$ cat src/rtl/config_loader_if.sv
// ----------------------------------------------------------------------------
// config_loader_if
// Byte-stream handshake between a bitstream source and config_loader.
//   in_data  [7:0] : bitstream byte, MSB is shifted into the chain first
//   in_valid       : source has a byte on in_data
//   in_ready       : loader takes in_data on this rising clock edge
// A byte transfers on a rising edge where in_valid and in_ready are both 1.
// ----------------------------------------------------------------------------
interface config_loader_if;
   logic [7:0] in_data;
   logic       in_valid;
   logic       in_ready;

   // Byte source side
   modport master (
      output in_data,
      output in_valid,
      input  in_ready
   );

   // Loader side
   modport slave (
      input  in_data,
      input  in_valid,
      output in_ready
   );
endinterface

$ cat src/rtl/config_loader.sv
// ----------------------------------------------------------------------------
// config_loader
// Takes a configuration bitstream as bytes and shifts it, bit by bit, into the
// fabric's serial configuration chain. A CRC-16-CCITT is computed over the
// bits actually shifted and compared against a two-byte trailer (high byte
// first). prog_en is held high for the whole load and dropped when the trailer
// has been checked, which returns the fabric to operation.
//
// Ports
//   clk       : system clock, rising edge
//   rst_n     : asynchronous active-low reset
//   start     : one-cycle pulse, begins a load (ignored while a load runs)
//   in_bus    : byte handshake (slave side of config_loader_if)
//   prog_in   : serial data to the chain head
//   prog_clk  : chain shift clock, idles low
//   prog_en   : high for the whole load
//   prog_out  : chain tail, sampled for a continuity observation only
//   busy      : load in progress
//   done      : sticky, last load passed the CRC check
//   error     : sticky, last load failed the CRC check
//   crc_out   : CRC over the shifted bits
// ----------------------------------------------------------------------------
module config_loader #(
   parameter int CHAIN_BITS = 25,
   parameter int HALF_PER   = 1,
   parameter int CNT_W      = 16
) (
   input  logic                 clk,
   input  logic                 rst_n,
   input  logic                 start,
   config_loader_if.slave       in_bus,
   output logic                 prog_in,
   output logic                 prog_clk,
   output logic                 prog_en,
   input  logic                 prog_out,
   output logic                 busy,
   output logic                 done,
   output logic                 error,
   output logic [15:0]          crc_out
);

   localparam logic [2:0] S_IDLE  = 3'd0;
   localparam logic [2:0] S_FETCH = 3'd1;
   localparam logic [2:0] S_LO    = 3'd2;
   localparam logic [2:0] S_HI    = 3'd3;
   localparam logic [2:0] S_CRCH  = 3'd4;
   localparam logic [2:0] S_CRCL  = 3'd5;
   localparam logic [2:0] S_CHECK = 3'd6;

   localparam int              HW        = (HALF_PER > 1) ? $clog2(HALF_PER) : 1;
   localparam logic [HW-1:0]   HALF_LAST = HW'(HALF_PER - 1);
   localparam logic [CNT_W-1:0] CHAIN_C  = CNT_W'(CHAIN_BITS);

   // One serial step of CRC-16-CCITT (poly 0x1021), MSB first, unreflected.
   function automatic logic [15:0] crc_step(input logic [15:0] c, input logic b);
      logic fb;
      fb = c[15] ^ b;
      crc_step = {c[14:0], 1'b0} ^ (fb ? 16'h1021 : 16'h0000);
   endfunction

   logic [2:0]       state_q, state_d;
   logic [CNT_W-1:0] cnt_q, cnt_d;
   logic [15:0]      crc_q, crc_d;
   logic [7:0]       sr_q, sr_d;
   logic [3:0]       bits_q, bits_d;
   logic [HW-1:0]    half_q, half_d;
   logic [7:0]       trl_q, trl_d;
   logic             prog_in_q, prog_in_d;
   logic             prog_clk_q, prog_clk_d;
   logic             prog_en_q, prog_en_d;
   logic             busy_q, busy_d;
   logic             done_q, done_d;
   logic             error_q, error_d;
   logic             loaded_q, loaded_d;
   logic             pout_q;
   logic             tog_q, tog_d;

   logic             in_ready_w;
   logic             xfer;
   logic [CNT_W-1:0] rem;
   logic [3:0]       bits_first;
   logic             cont_unused;

   assign in_ready_w      = (state_q == S_FETCH) || (state_q == S_CRCH) || (state_q == S_CRCL);
   assign in_bus.in_ready = in_ready_w;
   assign xfer            = in_bus.in_valid && in_ready_w;

   // Bits still owed to the chain; the last byte may be only partly used.
   assign rem        = CHAIN_C - cnt_q;
   assign bits_first = (32'(rem) >= 8) ? 4'd8 : 4'(rem);

   // Chain continuity is observed only; a silent prog_out has no consequence.
   assign cont_unused = tog_q;

   always_comb begin
      state_d    = state_q;
      cnt_d      = cnt_q;
      crc_d      = crc_q;
      sr_d       = sr_q;
      bits_d     = bits_q;
      half_d     = half_q;
      trl_d      = trl_q;
      prog_in_d  = prog_in_q;
      prog_clk_d = prog_clk_q;
      prog_en_d  = prog_en_q;
      busy_d     = busy_q;
      done_d     = done_q;
      error_d    = error_q;
      loaded_d   = loaded_q;
      tog_d      = tog_q;

      if (busy_q && (prog_out ^ pout_q)) begin
         tog_d = 1'b1;
      end

      case (state_q)
         S_IDLE: begin
            if (start) begin
               done_d    = 1'b0;
               error_d   = 1'b0;
               crc_d     = 16'hFFFF;
               cnt_d     = '0;
               prog_en_d = 1'b1;
               busy_d    = 1'b1;
               loaded_d  = 1'b1;
               tog_d     = 1'b0;
               state_d   = S_FETCH;
            end
         end
         S_FETCH: begin
            if (xfer) begin
               sr_d      = in_bus.in_data;
               bits_d    = bits_first;
               prog_in_d = in_bus.in_data[7];
               half_d    = '0;
               state_d   = S_LO;
            end
         end
         S_LO: begin
            if (half_q == HALF_LAST) begin
               // Rising edge of prog_clk: the bit on prog_in is committed.
               half_d     = '0;
               prog_clk_d = 1'b1;
               crc_d      = crc_step(crc_q, sr_q[7]);
               cnt_d      = cnt_q + CNT_W'(1);
               sr_d       = {sr_q[6:0], 1'b0};
               bits_d     = bits_q - 4'd1;
               state_d    = S_HI;
            end else begin
               half_d = half_q + HW'(1);
            end
         end
         S_HI: begin
            if (half_q == HALF_LAST) begin
               // prog_in may only move together with the falling edge.
               half_d     = '0;
               prog_clk_d = 1'b0;
               if (cnt_q == CHAIN_C) begin
                  state_d = S_CRCH;
               end else if (bits_q == 4'd0) begin
                  state_d = S_FETCH;
               end else begin
                  prog_in_d = sr_q[7];
                  state_d   = S_LO;
               end
            end else begin
               half_d = half_q + HW'(1);
            end
         end
         S_CRCH: begin
            if (xfer) begin
               trl_d   = in_bus.in_data;
               state_d = S_CRCL;
            end
         end
         S_CRCL: begin
            // Verdict is registered here so it is visible during CHECK.
            if (xfer) begin
               if ({trl_q, in_bus.in_data} == crc_q) begin
                  done_d = 1'b1;
               end else begin
                  error_d = 1'b1;
               end
               prog_en_d  = 1'b0;
               busy_d     = 1'b0;
               prog_clk_d = 1'b0;
               state_d    = S_CHECK;
            end
         end
         S_CHECK: begin
            state_d = S_IDLE;
         end
         default: begin
            state_d = S_IDLE;
         end
      endcase
   end

   always_ff @(posedge clk or negedge rst_n) begin
      if (!rst_n) begin
         state_q    <= S_IDLE;
         cnt_q      <= '0;
         crc_q      <= 16'hFFFF;
         sr_q       <= '0;
         bits_q     <= '0;
         half_q     <= '0;
         trl_q      <= '0;
         prog_in_q  <= 1'b0;
         prog_clk_q <= 1'b0;
         prog_en_q  <= 1'b0;
         busy_q     <= 1'b0;
         done_q     <= 1'b0;
         error_q    <= 1'b0;
         loaded_q   <= 1'b0;
         pout_q     <= 1'b0;
         tog_q      <= 1'b0;
      end else begin
         state_q    <= state_d;
         cnt_q      <= cnt_d;
         crc_q      <= crc_d;
         sr_q       <= sr_d;
         bits_q     <= bits_d;
         half_q     <= half_d;
         trl_q      <= trl_d;
         prog_in_q  <= prog_in_d;
         prog_clk_q <= prog_clk_d;
         prog_en_q  <= prog_en_d;
         busy_q     <= busy_d;
         done_q     <= done_d;
         error_q    <= error_d;
         loaded_q   <= loaded_d;
         pout_q     <= prog_out;
         tog_q      <= tog_d;
      end
   end

   assign prog_in  = prog_in_q;
   assign prog_clk = prog_clk_q;
   assign prog_en  = prog_en_q;
   assign busy     = busy_q;
   assign done     = done_q;
   assign error    = error_q;
   // The CRC register idles at FFFF; the port reads 0 until a load has begun.
   assign crc_out  = loaded_q ? crc_q : 16'h0000;

endmodule

$ cat src/flat_wrapper.sv
// flat-port wrapper written by rule: the top's interface ports become plain ports
module config_loader_flat 
#(
   parameter int CHAIN_BITS = 25,
   parameter int HALF_PER   = 1,
   parameter int CNT_W      = 16
)
  (clk, rst_n, start, prog_in, prog_clk, prog_en, prog_out, busy, done, error, crc_out, in_bus_in_data, in_bus_in_valid, in_bus_in_ready);
  config_loader_if in_bus_i ();
  input  logic clk;
  input  logic rst_n;
  input  logic start;
  output logic prog_in;
  output logic prog_clk;
  output logic prog_en;
  input  logic prog_out;
  output logic busy;
  output logic done;
  output logic error;
  output logic [15:0] crc_out;
  input wire logic [$bits(in_bus_i.in_data)-1:0] in_bus_in_data;
  input wire logic [$bits(in_bus_i.in_valid)-1:0] in_bus_in_valid;
  output wire logic [$bits(in_bus_i.in_ready)-1:0] in_bus_in_ready;
  assign in_bus_i.in_data = in_bus_in_data;
  assign in_bus_i.in_valid = in_bus_in_valid;
  assign in_bus_in_ready = in_bus_i.in_ready;
  config_loader #(.CHAIN_BITS(CHAIN_BITS), .HALF_PER(HALF_PER), .CNT_W(CNT_W)) u_core (.clk(clk), .rst_n(rst_n), .start(start), .in_bus(in_bus_i), .prog_in(prog_in), .prog_clk(prog_clk), .prog_en(prog_en), .prog_out(prog_out), .busy(busy), .done(done), .error(error), .crc_out(crc_out));
endmodule
$ cat config.mk
export PLATFORM = ihp-sg13g2
export DESIGN_NAME = config_loader_flat
export DESIGN_NICKNAME = d
export VERILOG_FILES = /design/src/rtl/config_loader_if.sv /design/src/rtl/config_loader.sv /design/src/flat_wrapper.sv
export SDC_FILE = /design/constraint.sdc
export NUM_CORES = 1
export LEC_CHECK = 0
export ABC_CLOCK_PERIOD_IN_PS = 1800
export BUFFER_PORTS_ARGS = -buffer_cell sg13g2_buf_2
export CAP_MARGIN = 20
export CORE_ASPECT_RATIO = 0.9
export CORE_UTILIZATION = 50
export DETAILED_ROUTE_END_ITERATION = 12
export HOLD_SLACK_MARGIN = 0.15
export PLACE_DENSITY = 0.72
export SLEW_MARGIN = 10
export SYNTH_ARGS = -nofsm -noshare
export SYNTH_HDL_FRONTEND = slang
export SYNTH_SLANG_ARGS = --single-unit
$ cat constraint.sdc
create_clock -name clk -period 1.8 [get_ports clk]
set_input_delay 0.36 -clock clk [delete_from_list [all_inputs] [get_ports clk]]
set_output_delay 0.36 -clock clk [all_outputs]
set_load 0.005 [all_outputs]
After elaboration in Yosys (flattened, before gate mapping) --
Cells that the tools add are included.
Storage, ports and cells: register bits after elaboration 62, word-level logic and storage cells 104, input port bits 13, output and inout port bits 23
Operators by class: muxes and demuxes 44, order comparisons 1, equal/unequal tests 17, bitwise operators 2, $add $sub $neg 4, reductions and logical operators 23
Operators with widths (number):
- 2-to-1 mux 16 bit | 5
- case mux 16 bit (2 select lines) | 2
- 2-to-1 mux 3 bit | 7
- case mux 3 bit (6 select lines) | 1
- adder 16 x 1 -> 16 bit (second input constant) | 1
- == test 16 bit | 1
- == test 16 x 5 -> 1 bit (second input constant) | 1
- greater-or-equal comparator 16 x 4 -> 1 bit (second input constant) | 1
- 2-to-1 mux 8 bit | 2
- case mux 8 bit (2 select lines) | 1
- subtractor 5 x 16 -> 16 bit (first input constant) | 1
- XOR 16 bit | 1
- 2-to-1 mux 1 bit | 14
- != test 2 bit (second input constant) | 7
- 2-to-1 mux 13 bit | 1
- 2-to-1 mux 4 bit | 3
- AND reduction 4 bit | 3
- case mux 1 bit (2 select lines) | 5
- nonzero test 2 bit | 5
- AND reduction 3 bit | 3
- case mux 4 bit (2 select lines) | 1
- == test 3 x 2 -> 1 bit (second input constant) | 2
- == test 3 bit (second input constant) | 2
- != test 2 x 1 -> 1 bit (second input constant) | 3
- 15 further kinds | 18

Logic depth before layout (Yosys ltp) --
Gate-level depths: netlist of run 1.
word-level depth 6, mapped depth 7

Worst setup path after synthesis of run 1 --
OpenSTA, ideal clock, no wires.
path type input -> register, start point input start, end point register u_core.cnt_q[14], data required time 1.672 ns, path buffers 0, path slack 0.568 ns, arrival time 1.104 ns, stages on the path 5, cells stage by stage nor2_1 nor4_2 nand3_1 or4_1 o21ai_1
Between the ends: longest elaborated chain between the ends 2
Ends and longest elaborated chain:
- start: declaration | line flat_wrapper.sv:12 | input logic start;
- != test 2 bit (no line)
- AND reduction 3 bit (no line)
- end signal: assignment | line config_loader.sv:219 | cnt_q <= cnt_d;
- end: declaration | line config_loader.sv:62 | logic [CNT_W-1:0] cnt_q, cnt_d;
Every way passes these cells. A chain may end at the register's enable or synchronous reset.

Worst setup path in the final report of run 1 --
start point register u_core.cnt_q[1], end point register u_core.cnt_q[14]
Between the ends: longest elaborated chain between the ends 3
Ends and longest elaborated chain:
- adder 16 x 1 -> 16 bit | line config_loader.sv:145 | cnt_d = cnt_q + CNT_W'(1);
- 2-to-1 mux 16 bit | line config_loader.sv:140 | if (half_q == HALF_LAST) begin
- case mux 16 bit (2 select lines) | line config_loader.sv:116 | case (state_q)
Every way passes these cells. The select of a mux whose other input is x is not followed.

==> results.ini, run 1 <==
[setup_path]
worst_endpoint_required_time_ps = 2000
capturing_element_type_of_the_critical_path = flip-flop
critical_path.reg2reg.endpoint = u_core.cnt_q[14]
crit_type = flip-flop to flip-flop
cp.arrival_ps = 1570
r2r_setup_slk_ps = 430
regToRegStartpoint = u_core.cnt_q[1]
setup.worst_path.start_class = flip-flop
worstPathMaxFanout = 8
register_to_register_path_depth = 5

[timing]
worst_slew_slack_as_a_fraction_of_its_limit_pct = 82.75
rsz0062_at_grt = no
fanout_violations = 1
setup-tns-final_ps = 0
clock.fmax_mhz = 729.1
finalSetupViolations = 0
worst_margin_pin_slew_ps = 432.4
worst_hold_slack_ps = 248.1
finalClockSkew_ps = 4.784
final.period_utilization_pct = 76.19
final-max-slew-violation-count = 0
hold_fails_final_rpt = 0
period_minus_slack_ps = 1371

[detailed_routing]
metal2_length_um = 4941
dr.first_iter.drc_count = 169
detailedRoute.firstPassIterationCount = 4
wl_um = 9341
route.detailed.drc = 0
ant_nets = 0
metal4_wirelength_um = 185
detail_route.wl_per_cell_um = 23.95
metal3_length_um = 4214
vias = 2318
post_drt_via_cell_ratio = 5.944

[layout]
multi_input_logic_area_um2 = 2324
area.growth.synth_to_final_pct = 14.09
n_antenna_cell = 0
final_cell_count_no_fill = 390
post-route-util_pct = 58.36
area.sequential_um2 = 2988
layout-drive-gt1-share_pct = 13.59
final.fill_count = 579
fin_nets = 402

[floorplanning]
die_height_um = 135.0
n_tap_cell = 0
placeable_core_region_um2 = 10850
die_width_um = 146.1
fp.dieArea_um2 = 19710
rows = 26
ios = 36
start_util_pct = 51.15

[clock_network]
tritoncts = built
cts_setup_buffers = 0
root_buffer = sg13g2_buf_4
post_cts_hold_buffer_count = 0
clock_sinks = 61
htreeDepth = 4
worst_skew_pair.late_latency_ps = 330
cts-buffers-inserted = 17
cts-resized-gates = 0
clock_tree.buffer_depth = 2
cts.clk_slew.worst_paths_ps = 30

[power_and_ir_drop]
p_per_area_nw_per_um2 = 771.2
total_switching_power_mw = 1.260
total_leakage_power_nw = 318.5
share_seq_of_total_power_pct = 53.6
internal-power_mw = 3.624
clock_power_share_pct = 21.4
switching_fraction_of_total_power_pct = 25.79
power.ir.vdd_worst_mv = 9.128
share_comb_of_total_power_pct = 25.0
power.total_mw = 4.884

[hold_path]
worst_hold_path.endpoint = u_core.sr_q[0]
worst_hold_path_cell_count = 3
holdCritPathClass = primary input to flip-flop
worst_hold_startpoint = in_bus_in_data[0]

[synthesis]
synth.distinct_cells = 28
synth_cells = 325
yosysWarningCount = 1
synth.mux.area_fraction_pct = 2.616
synth_compound_gate_area_share_pct = 7.866
synth-xor-area-share_pct = 8.893
netlist_top_cells_area = sg13g2_dfrbpq_1 54%, sg13g2_xor2_1 7.6%, sg13g2_nor2_1 6.7%
postSynthAreaPerCell_um2 = 17.08
ys_seq_area_share_pct = 53.85
combinational_family_with_the_most_area_after_synthesis = simple AND/OR/NAND/NOR gates
synthSimpleGateAreaFrac_pct = 22.49
synthDominantCellAreaShare_pct = 53.85
synth.top_cells.by_count = 61 x sg13g2_dfrbpq_1, 51 x sg13g2_nor2_1, 29 x sg13g2_xor2_1, 22 x sg13g2_inv_1
ys_dominant_reg_cell = sg13g2_dfrbpq_1
synthMostInstantiatedCell = sg13g2_dfrbpq_1
syn-num-nets = 338
ys_ff_latch = 61
netlist.top_cell.by_area = sg13g2_dfrbpq_1
mappedNetlistArea_um2 = 5550

[global_routing]
groute.usage.overall_pct = 7.000
first_global_vias = 2515
global_route.overflow_total = 0
grt_max_degree = 17
global_route_wire_length_before_repair_um = 15440
antenna_found_initial = 0

[run_status]
result_of_the_run = complete, but fails checks
violations = max-fanout violations

[flow_run]
max-cap-violations = 0

[place]
routabilityCongestion = 0.4806
place_hpwl_um = 7148
port_buffers = 34
placed_cells = 370

final cells by class:
| type | count | share of cell area (%) |
|---|---|---|
| inverters | 22 | 1.891 |
| repair buffers | 59 | 7.765 |
| clock inverters | 3 | 0.2579 |
| multi-input cells | 228 | 36.70 |
| clock buffers | 17 | 6.189 |
| flip-flops and latches | 61 | 47.19 |
worst max-delay path, cell delays in order, from the launching register on:
cell             delay [ps]
sg13g2_dfrbpq_1         270
sg13g2_nand3_1          150
sg13g2_nor4_2           330
sg13g2_nand3_1          230
sg13g2_or4_1            230
sg13g2_o21ai_1           40
power groups by stage:
stage / Sequential, mW / Combinational, mW / Clock (mW)
global route: 2.67 / 1.37 / 1.13
finish: 2.62 / 1.22 / 1.04
floorplan: 2.55 / 0.824 / 0
CTS: 2.62 / 1.23 / 1.06
detailed placement: 2.64 / 1.22 / 0
global placement: 2.63 / 1.19 / 0
per-layer routing:
metal / global-route usage (%) / share of wire (%)
Metal5: 0 / 0
Metal4: 0.1940 / 2.0
Metal3: 11.28 / 45
Metal2: 17.39 / 53
how the worst max path moves through the flow:
stage | startpoint | end
finish | u_core.cnt_q[1] | u_core.cnt_q[14]
global route | u_core.cnt_q[3] | u_core.cnt_q[14]
CTS | u_core.state_q[1] | u_core.sr_q[6]
detailed placement | start | u_core.cnt_q[14]
global placement | start | u_core.cnt_q[14]
floorplan | start | u_core.cnt_q[14]
cell families (layout without fill, tap and decap cells):
family,Yosys count,count (layout)
buffers and inverters,36,101
multiplexers,8,8
XOR/XNOR,34,34
AND/OR/NAND/NOR,144,144
AO/OA/AOI/OAI,42,42
flip-flops,61,61
through the flow:
stage                     setup WS, ps  area [um^2]
after floorplan                  568.0         5550
after global placement           376.6         5924
after detailed placement         352.7         5924
after CTS                        420.3         6332
after global routing             259.4         6332
final                            428.5         6332
sequential cells by signal, summed over array words and instances (netlist names):
signal and cells:
u_core.loaded_q 1, u_core.sr_q 8, u_core.trl_q 8, u_core.bits_q 4, u_core.error 1, u_core.cnt_q 16, u_core.done 1, u_core.state_q 3
u_core.prog_clk 1, u_core.prog_en 1, u_core.prog_in 1, u_core.crc_q 16
layout by cell type (no fill, tap or decap), types with 5 or more instances in the layout:
cell type / n
sg13g2_a21oi_1: 5
sg13g2_a22oi_1: 20
sg13g2_buf_1: 24
sg13g2_buf_2: 35
sg13g2_buf_8: 16
sg13g2_dfrbpq_1: 61
sg13g2_inv_1: 25
sg13g2_mux2_1: 8
sg13g2_nand2_1: 16
sg13g2_nand3_1: 14
sg13g2_nand4_1: 10
sg13g2_nor2_1: 51
sg13g2_nor2b_1: 20
sg13g2_nor3_1: 13
sg13g2_o21ai_1: 12
sg13g2_xnor2_1: 5
sg13g2_xor2_1: 29
(Power assumes the default switching activity.)
==> inputs of run 2 (changes only) <==
--- a/config.mk
+++ b/config.mk
@@ -5,14 +5,14 @@
 export SDC_FILE = /design/constraint.sdc
 export NUM_CORES = 1
 export LEC_CHECK = 0
-export ABC_CLOCK_PERIOD_IN_PS = 1800
+export ABC_CLOCK_PERIOD_IN_PS = 1200
 export BUFFER_PORTS_ARGS = -buffer_cell sg13g2_buf_2
 export CAP_MARGIN = 20
 export CORE_ASPECT_RATIO = 0.9
 export CORE_UTILIZATION = 50
 export DETAILED_ROUTE_END_ITERATION = 12
 export HOLD_SLACK_MARGIN = 0.15
-export PLACE_DENSITY = 0.72
+export PLACE_DENSITY = 0.74
 export SLEW_MARGIN = 10
 export SYNTH_ARGS = -nofsm -noshare
 export SYNTH_HDL_FRONTEND = slang
==> constraint.sdc (replaced) <==
create_clock -name clk -period 1.2 [get_ports clk]
set_input_delay 0.24 -clock clk [delete_from_list [all_inputs] [get_ports clk]]
set_output_delay 0.24 -clock clk [all_outputs]
set_load 0.005 [all_outputs]
==> results.ini, run 2 (same netlist as run 1, synthesis figures left out) <==
[run_status]
result_of_the_run = complete, but fails checks
violations = max-fanout violations

[timing]
worst_slew_slack_as_a_fraction_of_its_limit_pct = 88.33
setup-tns-final_ps = 0
period_minus_slack_ps = 1168
hold_fails_final_rpt = 0
worst_hold_slack_ps = 237.2
fanout_violations = 1
final-max-slew-violation-count = 0
postLayoutSetupSlackWorst_ps = 32.10
finalSetupViolations = 0
final.period_utilization_pct = 97.33
worst_margin_pin_slew_ps = 292.6
finalClockSkew_ps = 6.443
clock.fmax_mhz = 856.2
rsz0062_at_grt = yes

[setup_path]
crit_type = primary input to flip-flop
capturing_element_type_of_the_critical_path = flip-flop
critPathSlowestCell = sg13g2_dlygate4sd3_1
worst_endpoint_required_time_ps = 1420
max_stage_delay_ps = 350
worstPathMaxFanout = 3
timing.critical_path.cells = dlygate4sd3_1, buf_2, xor2_1, nand4_1, nor4_2, buf_1, a21o_1
cp.arrival_ps = 1380
setup.worst_path.start_class = primary input

[floorplanning]
n_tap_cell = 0
die_height_um = 135.0
fp.dieArea_um2 = 19710
ios = 36
die_width_um = 146.1
rows = 26
placeable_core_region_um2 = 10850
start_util_pct = 51.15

[global_routing]
groute.usage.overall_pct = 7.339
global_route_wire_length_before_repair_um = 16020
antenna_found_initial = 0
grt_max_degree = 17
first_global_vias = 2583
global_route.overflow_total = 0

[place]
port_buffers = 34
placed_cell_area_um2 = 6127
pre_cts_slack_ps = 14.82
routabilityCongestion = 0.4756
place_hpwl_um = 7434

[clock_network]
cts.clk_slew.worst_paths_ps = 30
cts-buffers-inserted = 17
clock_sinks = 61
root_buffer = sg13g2_buf_4
tritoncts = built
clock_tree.buffer_depth = 2
worst_skew_pair.late_latency_ps = 330
htreeDepth = 4

[detailed_routing]
ant_nets = 0
detailedRoute.firstPassIterationCount = 4
dr.first_iter.drc_count = 130
detail_route.wl_per_cell_um = 23.61
vias = 2493
route.detailed.drc = 0
post_drt_via_cell_ratio = 5.838
wl_um = 10080

[power_and_ir_drop]
p_per_area_nw_per_um2 = 1109
power.ir.vdd_worst_mv = 11.96
power.total_mw = 7.540
total_leakage_power_nw = 297.8

[flow_run]
max-cap-violations = 0

[layout]
final_cell_mix = 58 x sg13g2_dfrbpq_1, 49 x sg13g2_nor2_1, 48 x sg13g2_buf_2
largest_registers = u_core.cnt_q: 16 flops, u_core.crc_q: 16 flops
final_cell_area_um2 = 6802
fin_nets = 439
n_antenna_cell = 0
area.growth.synth_to_final_pct = 22.56
mostFrequentLayoutCell = sg13g2_dfrbpq_1
layout-drive-gt1-share_pct = 18.50

[hold_path]
holdCritPathClass = primary input to flip-flop

==> run 2: cell types whose count changed in the layout (fill, tap and decap cells not counted), sizes merged <==
cell	change
buf	+27
dlygate4sd3	+10
==> run 2: area by class of cell <==
type,instances,area [um^2]
clock inverter,3,16.33
clock buffer,17,391.9
fill,541,4048
inverter,22,119.8
sequential,61,2994
timing repair buffer,96,912.6
multi-input combinational,228,2368
==> run 2: timing repair <==
item,in CTS,in global routing
setup buffers,0,4
hold buffers,10,0
endpoints found under the hold margin,19,0
resized for setup,1,16
pin swaps,0,6
endpoints found under the setup margin,1,42
==> run 2: worst max-delay path, delay by kind of cell <==
| kind | cells | cell delay (ps) |
|---|---|---|
| AND/OR/NAND/NOR | 2 | 350 |
| AO/OA/AOI/OAI | 1 | 100 |
| XOR/XNOR | 1 | 120 |
| buffers and inverters | 3 | 570 |
==> run 2: power by group <==
| group | internal (mW) | switching, mW |
|---|---|---|
| Sequential | 3.55 | 0.324 |
| Clock | 1.01 | 0.569 |
| Combinational | 1.01 | 1.08 |
==> run 2: path summary, 6_finish.rpt <==
check                           cells past startpoint               end         startpoint  slack, ps
worst max-delay path                                7       u_core.done  in_bus_in_data[4]         30
worst min-delay path                                5    u_core.prog_en              start        240
worst max register to register                      7  u_core.cnt_q[11]  u_core.state_q[1]         70
worst min register to register                      2      u_core.error       u_core.error        280
max in group asynchronous                           4   u_core.trl_q[7]              rst_n        310
min in group asynchronous                           2  u_core.bits_q[3]              rst_n        520
==> run 2: stage by stage <==
step	std cells	utilization, %
after floorplan	325	-
after global placement	393	56.47
after detailed placement	393	56.47
after CTS	423	61.77
after global routing	427	62.69
final	427	62.69
==> run 2: routing by layer <==
layer / part of all wire [%] / vias up / routed length (um) / GRT usage (%)
Metal5: 0 / - / 0 / 0
Metal2: 56 / 1101 / 5678 / 19.04
Metal1: - / 1348 / - / -
Metal3: 42 / 44 / 4196 / 11.39
Metal4: 2.0 / 0 / 204 / 0
==> inputs of run 3 (changes only) <==
--- a/config.mk
+++ b/config.mk
@@ -9,10 +9,12 @@
 export BUFFER_PORTS_ARGS = -buffer_cell sg13g2_buf_2
 export CAP_MARGIN = 20
 export CORE_ASPECT_RATIO = 0.9
+export CORE_MARGIN = 20
 export CORE_UTILIZATION = 50
 export DETAILED_ROUTE_END_ITERATION = 12
 export HOLD_SLACK_MARGIN = 0.15
 export PLACE_DENSITY = 0.74
+export SETUP_SLACK_MARGIN = 0.05
 export SLEW_MARGIN = 10
 export SYNTH_ARGS = -nofsm -noshare
 export SYNTH_HDL_FRONTEND = slang
==> results.ini, run 3 (same netlist as run 1, synthesis figures left out) <==
[run_status]
result_of_the_run = complete, but fails checks
violations = max-fanout violations

[power_and_ir_drop]
total_leakage_power_nw = 262.6
p_per_area_nw_per_um2 = 1111
power.ir.vdd_worst_mv = 11.81
power.total_mw = 7.844

[detailed_routing]
post_drt_via_cell_ratio = 5.840
dr.first_iter.drc_count = 183
wl_um = 10750
metal4_wirelength_um = 288
detail_route.wl_per_cell_um = 23.83
vias = 2634
metal3_length_um = 4639
ant_nets = 0
metal2_length_um = 5820
detailedRoute.firstPassIterationCount = 4
route.detailed.drc = 0

[floorplanning]
rows = 25
ios = 36
die_height_um = 140.0
n_tap_cell = 0
die_width_um = 151.1
fp.dieArea_um2 = 21140
placeable_core_region_um2 = 10480
start_util_pct = 52.97

[timing]
worst_margin_pin_slew_ps = 200.6
finalSetupViolations = 0
period_minus_slack_ps = 1139
finalClockSkew_ps = 3.449
rsz0062_at_grt = yes
final-max-slew-violation-count = 0
worst_hold_slack_ps = 241.8
fanout_violations = 1
final.period_utilization_pct = 94.92
setup-tns-final_ps = 0
worst_slew_slack_as_a_fraction_of_its_limit_pct = 92.00
clock.fmax_mhz = 878.0
hold_fails_final_rpt = 0

[setup_path]
setup.worst_path.start_class = flip-flop
worstPathMaxFanout = 4
crit_type = flip-flop to flip-flop
capturing_element_type_of_the_critical_path = flip-flop
cp.arrival_ps = 1340
worst_endpoint_required_time_ps = 1400

[clock_network]
worst_skew_pair.late_latency_ps = 330
cts.clk_slew.worst_paths_ps = 30
htreeDepth = 4
tritoncts = built
cts-buffers-inserted = 17
root_buffer = sg13g2_buf_4
clock_tree.buffer_depth = 2
clock_sinks = 61

[layout]
area.growth.synth_to_final_pct = 27.20
largest_registers = u_core.cnt_q: 16 flops, u_core.crc_q: 16 flops
n_antenna_cell = 0
layout-drive-gt1-share_pct = 21.73
mostFrequentLayoutCell = sg13g2_buf_1
final_cell_area_um2 = 7060
final_cell_mix = 57 x sg13g2_buf_1, 49 x sg13g2_nor2_1, 48 x sg13g2_buf_2
fin_nets = 451
post-route-util_pct = 67.38

[global_routing]
groute.usage.overall_pct = 7.157
groute.layer.metal3.usage_pct = 11.79
global_route_wire_length_before_repair_um = 16930
first_global_vias = 2722
antenna_found_initial = 0
grt_max_degree = 17
grt_most_used_layer = Metal2
metal2_usage_in_global_routing_pct = 17.27
groute.layer.metal4.usage_pct = 0.08580
global_route.overflow_total = 0

[place]
port_buffers = 34
routabilityCongestion = 0.4885
place_hpwl_um = 7604
placed_cell_area_um2 = 6160

[flow_run]
max-cap-violations = 0

[hold_path]
holdCritPathClass = primary input to flip-flop

==> run 3: changes by cell type in the layout (fill, tap and decap cells not counted), moves of 2 or more <==
cell,before,now
sg13g2_nand2_1,16,14
sg13g2_or2_2,0,2
sg13g2_buf_1,34,57
sg13g2_dfrbpq_1,58,47
sg13g2_nand2_2,0,2
sg13g2_buf_8,17,20
sg13g2_or2_1,4,2
sg13g2_dfrbpq_2,3,14
==> run 3: per-stage QoR <==
stage | std cells | setup WS, ps
finish | 451 | 60.99
global route | 451 | 3.771
CTS | 443 | 49.13
detailed placement | 399 | 28.79
global placement | 399 | 40.99
floorplan | 325 | 69.62
==> run 3: area by class of cell <==
cell class	count	area, um^2
Sequential cell	61	3014
Multi-Input combinational cell	228	2399
Clock inverter	3	16.33
Timing Repair Buffer	108	1032
Clock buffer	29	479.0
Fill cell	493	3418
Inverter	22	119.8
==> run 3: critical path, stage by stage, from the launching register on <==
cell and delay, ps:
sg13g2_dfrbpq_2 190, sg13g2_or2_2 160, sg13g2_nor4_2 180, sg13g2_buf_1 110
sg13g2_nand3_1 120, sg13g2_or4_1 190, sg13g2_o21ai_1 50
==> run 3: timing repair <==
action,CTS,global route
setup buffers,4,7
pin swaps,2,12
setup endpoints to repair,13,55
hold buffers,8,1
hold endpoints to repair,14,1
resized for setup,5,36
==> run 3: power by group <==
group	switching, mW	internal [mW]	total [mW]
clock network	0.603	1.12	1.73
registers	0.350	3.57	3.92
logic	1.10	1.09	2.20
==> run 3: metal layers <==
layer   share of wire [%]  vias to the layer above
Metal1                  -                     1389
Metal2                 54                     1188
Metal3                 43                       57
Metal4                2.7                        0
Metal5                  0                        -
==> run 3: worst paths after layout <==
| kind | to | start | slack, ps | cells after the start |
|---|---|---|---|---|
| worst max-delay path | u_core.cnt_q[14] | u_core.state_q[2] | 60 | 6 |
| worst min-delay path | u_core.sr_q[7] | in_bus_in_data[7] | 240 | 4 |
| worst max register to register | u_core.cnt_q[14] | u_core.state_q[2] | 60 | 6 |
| worst min register to register | u_core.error | u_core.error | 290 | 2 |
| max in group asynchronous | u_core.bits_q[3] | rst_n | 330 | 4 |
| min in group asynchronous | u_core.crc_q[12] | rst_n | 490 | 2 |
